==> src/rtl/piso_serializer.sv <==
// piso_serializer: takes a 4-bit word {pa,pb,pc,pd} on a ready/valid load
// handshake and shifts it out one bit per clock with valid/last framing.
// Supports hold stalls and back-to-back words with no idle gap.
module piso_serializer #(
   parameter bit   MSB_FIRST  = 1'b1,
   parameter logic IDLE_LEVEL = 1'b0
) (
   input  logic clk,
   input  logic rst,
   input  logic pa,
   input  logic pb,
   input  logic pc,
   input  logic pd,
   input  logic load_valid,
   output logic load_ready,
   input  logic hold,
   output logic sout,
   output logic sout_valid,
   output logic last
);

   localparam int unsigned W  = 4;
   localparam int unsigned CW = 2;
   localparam logic [CW-1:0] CNT_LAST = CW'(W - 1);

   typedef enum logic {
      S_IDLE  = 1'b0,
      S_SHIFT = 1'b1
   } state_t;

   state_t        state_q, state_d;
   logic [CW-1:0] cnt_q, cnt_d;
   logic [W-1:0]  sr_q, sr_d;
   logic          sout_q, sout_d;
   logic          sout_valid_q, sout_valid_d;
   logic          last_q, last_d;

   logic [W-1:0]  word_c;
   logic          accept_c;

   // Ready in IDLE, or on the final bit of a word when not stalled
   always_comb begin
      load_ready = (state_q == S_IDLE) ||
                   ((state_q == S_SHIFT) && (cnt_q == CNT_LAST) && !hold);
   end

   // Incoming word arranged so that bit W-1 is always transmitted first
   always_comb begin
      word_c   = MSB_FIRST ? {pa, pb, pc, pd} : {pd, pc, pb, pa};
      accept_c = load_valid && load_ready;
   end

   // Next-state and next-output logic
   always_comb begin
      state_d      = state_q;
      cnt_d        = cnt_q;
      sr_d         = sr_q;
      sout_d       = sout_q;
      sout_valid_d = sout_valid_q;
      last_d       = last_q;

      if (accept_c) begin
         // Fresh load from IDLE, or back-to-back reload on the last bit
         state_d      = S_SHIFT;
         cnt_d        = '0;
         sout_d       = word_c[W-1];
         sr_d         = {word_c[W-2:0], 1'b0};
         sout_valid_d = 1'b1;
         last_d       = 1'b0;
      end else if ((state_q == S_SHIFT) && !hold) begin
         if (cnt_q != CNT_LAST) begin
            cnt_d  = cnt_q + CW'(1);
            sout_d = sr_q[W-1];
            sr_d   = {sr_q[W-2:0], 1'b0};
            last_d = ((cnt_q + CW'(1)) == CNT_LAST);
         end else begin
            // Word finished with nothing queued: drop back to idle line
            state_d      = S_IDLE;
            cnt_d        = '0;
            sr_d         = '0;
            sout_d       = IDLE_LEVEL;
            sout_valid_d = 1'b0;
            last_d       = 1'b0;
         end
      end
   end

   // State and output registers; reset discards any word in flight
   always_ff @(posedge clk or negedge rst) begin
      if (!rst) begin
         state_q      <= S_IDLE;
         cnt_q        <= '0;
         sr_q         <= '0;
         sout_q       <= IDLE_LEVEL;
         sout_valid_q <= 1'b0;
         last_q       <= 1'b0;
      end else begin
         state_q      <= state_d;
         cnt_q        <= cnt_d;
         sr_q         <= sr_d;
         sout_q       <= sout_d;
         sout_valid_q <= sout_valid_d;
         last_q       <= last_d;
      end
   end

   assign sout       = sout_q;
   assign sout_valid = sout_valid_q;
   assign last       = last_q;

endmodule

==> config.mk <==
export PLATFORM = asap7
export DESIGN_NAME = piso_serializer
export DESIGN_NICKNAME = d
export VERILOG_FILES = /design/src/rtl/piso_serializer.sv
export SDC_FILE = /design/constraint.sdc
export NUM_CORES = 1
export LEC_CHECK = 0
export BUFFER_PORTS_ARGS = -buffer_cell BUFx2_ASAP7_75t_R
export CORE_AREA = 1 1 5.1 5.3
export CORNER = WC
export DETAILED_ROUTE_END_ITERATION = 8
export DIE_AREA = 0 0 6.1 6.3
export PLACE_DENSITY = 0.76
export SYNTH_ARGS = -nofsm -noshare
export SYNTH_HDL_FRONTEND = slang
export SYNTH_SLANG_ARGS = --single-unit
==> constraint.sdc <==
# times in ps, capacitances in fF
create_clock -name clk -period 380 [get_ports clk]
set_clock_uncertainty 20 [all_clocks]
set_input_delay 57 -clock clk [delete_from_list [all_inputs] [get_ports clk]]
set_output_delay 57 -clock clk [all_outputs]
set_load 2 [all_outputs]
[Word level (Yosys, flattened, before mapping)]
Cells that the tools add are included.
Storage, ports and cells
  register bits after elaboration: 9
  bits of input ports: 8
  output and inout bits: 4
Operators by class
  $add $sub $neg: 1
  equality and inequality tests: 4
  muxes and demuxes: 15
  bitwise logic cells: 1
  reductions and logical operators: 8
Operator list (count)
  $mux 4: 3
  $mux 1: 9
  $mux 2: 3
  $eq 2x2->1 const B: 2
  $logic_and 1x1->1: 4
  $ne 2x2->1 const B: 2
  $add 2x1->2 const B: 1
  $reduce_and 2->1: 1
  $reduce_bool 2->1: 1
  $logic_not 1->1: 1
  $logic_or 1x1->1: 1
  $not 1->1: 1

[Depth between registers and ports, before layout]
Gate-level depths: netlist of run 1.
  word-level depth: 7
  depth in mapped cells: 5

[Least setup slack after synthesis of run 1]
Ideal clock, no wire load.
  kind: reg2reg
  start: reg cnt_q[0]
  end: reg sr_q[1]
  setup time: 10.9 ps
  data arrival time: 294.2 ps
  path slack: 54.9 ps
  stages on the path, launching flop included: 6
  path buffers: 2
  cell sequence: DFFASRHQNx1 > NOR3x2 > OR2x2 > BUFx6f > AO32x1 > BUFx3
On the way
  longest elaborated chain between the ends: 6
  elaborated cells on any way between the ends: 10
  classes of those cells: eq/ne: 2; mux: 3; reduce/logical: 5
RTL lines
  from (decl): line 32  | logic [CW-1:0] cnt_q, cnt_d;
  from (signal assigned): line 99  | cnt_q <= cnt_d;
  $eq 2x2->1 *: line 44  | ((state_q == S_SHIFT) && (cnt_q == CNT_LAST) && !hold);
  $logic_and 1x1->1 * (2 in series): line 44
  $logic_or 1x1->1 *: line 43  | load_ready = (state_q == S_IDLE) ||
  via load_ready: line 15  | output logic load_ready,
  $logic_and 1x1->1 *: line 50  | accept_c = load_valid && load_ready;
  $mux 4 or $reduce_bool 2->1 (tied branches)
  to (signal assigned): line 100  | sr_q <= sr_d;
  to (decl): line 33  | logic [W-1:0] sr_q, sr_d;
Mark *: on every way through the listed nets, which the timed path passes. The rest lies on a longest branch. The select of a mux whose other input is x is not followed.
A chain may end at the register's enable or synchronous reset.

[Worst setup path in the final report of run 1]
  start: reg cnt_q[0]
  end: out load_ready
On the way
  longest elaborated chain between the ends: 4
RTL lines (line)
  $eq 2x2->1: 44
  $logic_and 1x1->1 (2 in series): 44
  $logic_or 1x1->1: 43
  to (decl): 15
Every way passes these cells.

==> results of run 1 <==
## metrics by stage
| stage | area, µm² | worst slack, ps | utilization, % | cells | hold slack, ps |
|---|---|---|---|---|---|
| after floorplan | 7.538 | 54.86 | - | 57 | 8.752 |
| after global placement | 8.835 | 51.46 | 53.87 | 95 | 40.39 |
| after detailed placement | 8.835 | 47.14 | 53.87 | 95 | 41.10 |
| after CTS | 9.273 | 17.78 | 56.53 | 101 | 0.1318 |
| after global routing | 9.346 | 8.533 | 56.98 | 102 | 14.52 |
| final | 9.346 | 20.08 | 56.98 | 102 | 17.49 |
## worst max-delay path, cell delays in order, from the launching register on
cell and delay, ps:
DFFASRHQNx1 108, NOR3x2 36, OR2x2 47, BUFx2 37
## per-layer routing
metal / share of wire [%] / vias up / track usage [%]
M7: 0 / - / 0
M6: 0 / 0 / 0
M5: 5.7 / 0 / 3.700
M4: 9.8 / 9 / 2.752
M3: 46 / 23 / 7.974
M2: 37 / 270 / 8.845
M1: - / 201 / -
## power by group through the flow
stage                     Combinational, W  Clock [W]  Sequential, W
after global routing             0.0000519  0.0000137      0.0000374
after CTS                        0.0000496  0.0000129      0.0000370
after floorplan                  0.0000419          0      0.0000375
after global placement           0.0000443          0      0.0000393
final                            0.0000494  0.0000126      0.0000368
after detailed placement         0.0000448          0      0.0000394
## flip-flops by register name, summed over array words and instances, names as in the netlist
name and count:
sr_q 3, cnt_q 2, last 1, sout 1, sout_valid 1
## timing repair
| item | CTS | global route |
|---|---|---|
| gates resized for setup | 0 | 0 |
| hold buffers | 1 | 1 |
| setup buffers | 2 | 0 |
| setup endpoints to repair | 1 | 0 |
| endpoints found under the hold margin | 8 | 1 |
## cell families (layout without fill, tap and decap cells)
group,count (synthesis),count (layout),synth area share (%)
compound gates,10,10,19.35
other cells,1,8,0.6048
buf+inv,12,27,10.69
flops,8,8,41.94
simple gates,19,19,27.42
## cells in the final DEF (no fill, tap or decap)
| cell type | synthesis | routed |
|---|---|---|
| NAND2x1 | 3 | 3 |
| NOR3x2 | 1 | 1 |
| OR2x4 | 1 | 1 |
| OA21x2 | 1 | 1 |
| OR2x2 | 1 | 1 |
| INVx1 | 9 | 9 |
| OA31x2 | 3 | 3 |
| AND4x2 | 1 | 1 |
| AND2x2 | 2 | 2 |
| OA211x2 | 3 | 3 |
| BUFx2 | 0 | 18 |
| TIEHIx1 | 1 | 8 |
| OR3x1 | 5 | 5 |
| AO32x1 | 1 | 1 |
| NOR2x2 | 1 | 1 |
| NOR2x1 | 1 | 1 |
| DFFASRHQNx1 | 8 | 8 |
| AO21x1 | 2 | 2 |
| AND3x1 | 3 | 3 |
## layout make-up
type / count / share of cell area [%]
repair buffers: 15 / 11.70
clock buffers: 3 / 2.340
multi-input cells: 29 / 36.19
tie cells: 8 / 3.744
inverters: 9 / 4.212
flip-flops and latches: 8 / 32.45
well taps: 30 / 9.360
## path summary, 6_finish.rpt
check / startpoint / to / slack, ps / cells after the start
hold / removal: pd / sr_q[1] / 17 / 2
max in group asynchronous: rst / cnt_q[1] / 296 / 3
setup / recovery: cnt_q[0] / load_ready / 20 / 3
hold reg to reg: sr_q[1] / sr_q[1] / 84 / 2
setup reg to reg: sout_valid / sr_q[1] / 46 / 3
min in group asynchronous: rst / sout / 23 / 3
==> key figures, run 1 <==
Status
  • Outcome: finished, final reports clean

Finish
  • Fraction of layout cells with a size suffix above 1: 44.44%
  • Nets: 82
  • FF/Latch Area: 3.033 µm²
  • Multi-input gate area: 3.383 µm²
  • Area delta synth->final: 29.23%
  • Antenna Cells: 0
  • Fillers: 95

Run
  • Max Cap Violations: 0

Clocking
  • H-tree lvl count: 1
  • CTS tree: built
  • CTS root buf: BUFx2
  • Cts bufs inserted: 3
  • Clock Latency Late Sink: 55 ps
  • Sink Count: 8
  • Clock buffer depth: 2
  • Clock transition at path regs: 22 ps

STA
  • Final setup violating endpoints: 0
  • Max-slew headroom: 67.99%
  • Hold Vio Cnt, Final: 0
  • Least-Margin Pin Slew: 102.4 ps
  • Post-layout min period: 359.9 ps
  • Final worst-path cycle share: 94.72%
  • Unrepaired setup endpoints after global routing: no
  • Setup TNS: 0 ps
  • Slew Viols, Final: 0
  • Fmax: 2778 MHz

Detailed routing
  • M3 wire length: 56 µm
  • M4 routed WL: 12 µm
  • TritonRoute pass-1 iters: 2
  • WL final: 122 µm
  • Routed M2 length: 45 µm
  • DRC viols: 0
  • Routed vias: 503
  • Final antenna-violating net count: 0
  • Via density: 4.931
  • Drt first-iter violations: 8
  • WL/cell: 1.196 µm

Synthesis
  • Synth top cells by count: INVx1 (9), DFFASRHQNx1 (8), OR3x1 (5)
  • Post-synth top area share: 41.94%
  • Yosys top cell by area: DFFASRHQNx1
  • Mapped Cells: 50
  • Syn Area/Cell: 0.1446 µm²
  • Fraction of registers with async set/reset: 100.0%
  • Post-Syn Area: 7.232 µm²
  • Ys flop type: DFFASRHQNx1
  • Post-synth cell types: 20
  • FF+latch count, synth: 8
  • Top-count cell post-synth: INVx1
  • Register area share after synthesis: 41.94%
  • Top cells by area, synth: DFFASRHQNx1 (42%), OA31x2 (9.1%), OR3x1 (6.0%), INVx1 (5.4%), OA211x2 (4.8%)
  • YS warnings: 1

Worst setup path
  • WP data arrival: 283 ps
  • Critical path peak fanout: 5
  • CP endpoint kind: primary output
  • Critical path launch point type: register
  • CP Class: register to primary output
  • CP required: 303 ps

Global route
  • Vias in the first global route: 503
  • Grt total ovfl: 0
  • Pin count of the biggest net entering global routing: 10
  • First-pass GRT wire length: 210 µm
  • Total GRT Usage: 4.650%

Power and ir drop
  • Max rail drop VDD: 3385 µV
  • Combinational Power Share: 50.0%
  • Pleak: 79.65 nW
  • Switch Pwr: 0.00003499 W
  • Clk pwr share: 12.8%
  • Pint: 0.00006376 W
  • Register share of total power: 37.2%
  • Switching Share: 35.40%
  • Final Power: 0.00009883 W
  • Power density cells: 10,570 nW/µm²

Floorplan
  • I/O pins: 12
  • Die height: 6.300 µm
  • Die W: 6.100 µm
  • Core Area: 16.40 µm²
  • # rows: 15
  • Initial Util: 44.09%
  • Die area: 38.43 µm²

Placed design
  • Routability congestion estimate: 0.4765
  • Input/output buffers: 11
  • Post-DP HPWL: 100.2 µm

Min path
  • Hold/Removal Path Class: input pin to register
Power figures use the tool's default switching activity.
==> run 2: changes to the inputs <==
--- a/config.mk
+++ b/config.mk
@@ -5,7 +5,7 @@
 export SDC_FILE = /design/constraint.sdc
 export NUM_CORES = 1
 export LEC_CHECK = 0
-export BUFFER_PORTS_ARGS = -buffer_cell BUFx2_ASAP7_75t_R
+export BUFFER_PORTS_ARGS = -buffer_cell BUFx4_ASAP7_75t_R
 export CORE_AREA = 1 1 5.1 5.3
 export CORNER = WC
 export DETAILED_ROUTE_END_ITERATION = 8
==> run 2 against run 1 <==
Wire length is 1.6% higher. Cell area is 2.7% higher. Die area stayed put. Final cell count is 0.98% lower. Non-clock buffer count is 1 lower. Flip-flop and latch count stayed put.
==> key figures, run 2 (synthesized netlist as in run 1, its figures left out) <==
Status
  • Outcome: finished, final reports clean

Worst setup path
  • WP data arrival: 291 ps
  • Crit path largest cell delay: 134 ps
  • Critical path peak fanout: 9
  • CP bufs+invs: 1
  • Critical path launch point type: register
  • Critical-path cell list: OR2x2 > BUFx4
  • Reg2Reg Setup Slack: 36 ps
  • Crit path max-delay cell type: DFFASRHQNx1
  • CP Class: register to primary output
  • R2R depth: 3
  • CP endpoint kind: primary output
  • CP Depth: 2
  • CP required: 303 ps
  • Cell family with most CP delay: flip-flops

Global route
  • First-pass GRT wire length: 212 µm
  • Grt total ovfl: 0
  • Total GRT Usage: 4.572%
  • Pin count of the biggest net entering global routing: 10
  • Vias in the first global route: 506

STA
  • Hold_ws: 3.620 ps
  • Final worst-path cycle share: 96.95%
  • Hold Vio Cnt, Final: 0
  • Fmax: 2714 MHz
  • Post-layout min period: 368.4 ps
  • Unrepaired setup endpoints after global routing: no
  • Final setup violating endpoints: 0
  • Slew Viols, Final: 0
  • Setup TNS: 0 ps
  • Max-slew headroom: 65.67%
  • Least-Margin Pin Slew: 109.8 ps

Finish
  • Max FFs per register: 3
  • Nets: 81
  • Commonest non-fill, non-tap cell in the layout: BUFx4
  • Fillers: 98
  • FF/Latch Area: 3.033 µm²
  • Commonest cells after routing, fill and taps aside: BUFx4 (11), INVx1 (9), DFFASRHQNx1 (8), TIEHIx1 (8), BUFx2 (6)
  • Multi-input gate area: 3.383 µm²
  • Largest register by flop count: sr_q
  • Regs by FF count: sr_q: 3 flops, cnt_q: 2 flops
  • Fraction of layout cells with a size suffix above 1: 43.66%
  • Area delta synth->final: 32.66%
  • Antenna Cells: 0

Detailed routing
  • WL/cell: 1.228 µm
  • Via density: 4.871
  • Final antenna-violating net count: 0
  • Routed vias: 492
  • Drt first-iter violations: 6
  • TritonRoute pass-1 iters: 2
  • WL final: 124 µm
  • DRC viols: 0

Floorplan
  • # rows: 15
  • Die area: 38.43 µm²
  • Die height: 6.300 µm
  • Initial Util: 44.09%
  • Die W: 6.100 µm
  • Core Area: 16.40 µm²
  • I/O pins: 12

Placed design
  • Post-DP HPWL: 94.90 µm
  • Routability congestion estimate: 0.4937
  • Input/output buffers: 11

Power and ir drop
  • Switch Pwr: 0.00003503 W
  • Register share of total power: 36.2%
  • Clk pwr share: 12.6%
  • Switching Share: 34.46%
  • Combinational Power Share: 51.1%
  • Power density cells: 10,600 nW/µm²
  • Pint: 0.00006655 W
  • Pleak: 87.56 nW
  • Max rail drop VDD: 3027 µV

Clocking
  • Clock Latency Late Sink: 55 ps
  • Clock transition at path regs: 24 ps
  • Clock buffer depth: 2
  • Sink Count: 8
  • CTS tree: built
  • CTS root buf: BUFx2
  • H-tree lvl count: 1
  • Cts bufs inserted: 3

Min path
  • Hold/Removal Path Class: input pin to async pin

Run
  • Max Cap Violations: 0
run 2: cell count changes in the layout (fill, tap and decap cells not counted):
| cell | previous run | this run |
|---|---|---|
| BUFx2 | 18 | 6 |
| BUFx4 | 0 | 11 |
run 2: final cells by class:
class	instances	share of cell area, %
clock buffer	3	2.280
inverter	9	4.103
multi-input combinational	29	35.26
sequential	8	31.61
tap	30	9.119
tie	8	3.647
timing repair buffer	14	13.98
run 2: through the flow:
step                      cell area (µm²)  utilization [%]  instances  setup slack, ps   power [W]
final                               9.594            58.49        101            11.58   0.0001017
after global routing                9.594            58.49        101            4.524   0.0001055
after detailed placement            9.156            55.82         95            40.86  0.00008673
after floorplan                     7.538                -         57            54.86  0.00007943
after CTS                           9.594            58.49        101            9.677   0.0001023
after global placement              9.156            55.82         95            43.19  0.00008618
run 2: path summary, 6_finish.rpt:
check / start / end
max in group asynchronous: rst / cnt_q[0]
hold reg to reg: last / last
min in group clk: load_valid / sout_valid
setup / recovery: sout_valid / load_ready
hold / removal: rst / sr_q[1]
setup reg to reg: sout_valid / sout
run 2: routing by layer:
layer,GRT usage (%),vias to the layer above,wire length (µm)
M7,0,-,0
M6,0,0,0
M5,4.026,0,8
M4,1.835,7,10
M3,7.893,26,57
M2,9.044,260,46
M1,-,199,-
run 2: power by group through the flow:
stage          registers (W)  clock network (W)   logic, W
2_1_floorplan      0.0000375                  0  0.0000419
3_3_place_gp       0.0000390                  0  0.0000471
3_5_place_dp       0.0000394                  0  0.0000473
4_1_cts            0.0000370          0.0000130  0.0000522
5_1_grt            0.0000373          0.0000135  0.0000546
6_report           0.0000368          0.0000128  0.0000520
run 2: repair_timing:
action,CTS,global route
gates resized for setup,0,0
hold buffers,1,0
setup buffers,2,0
setup endpoints to repair,1,0
hold endpoints to repair,8,0
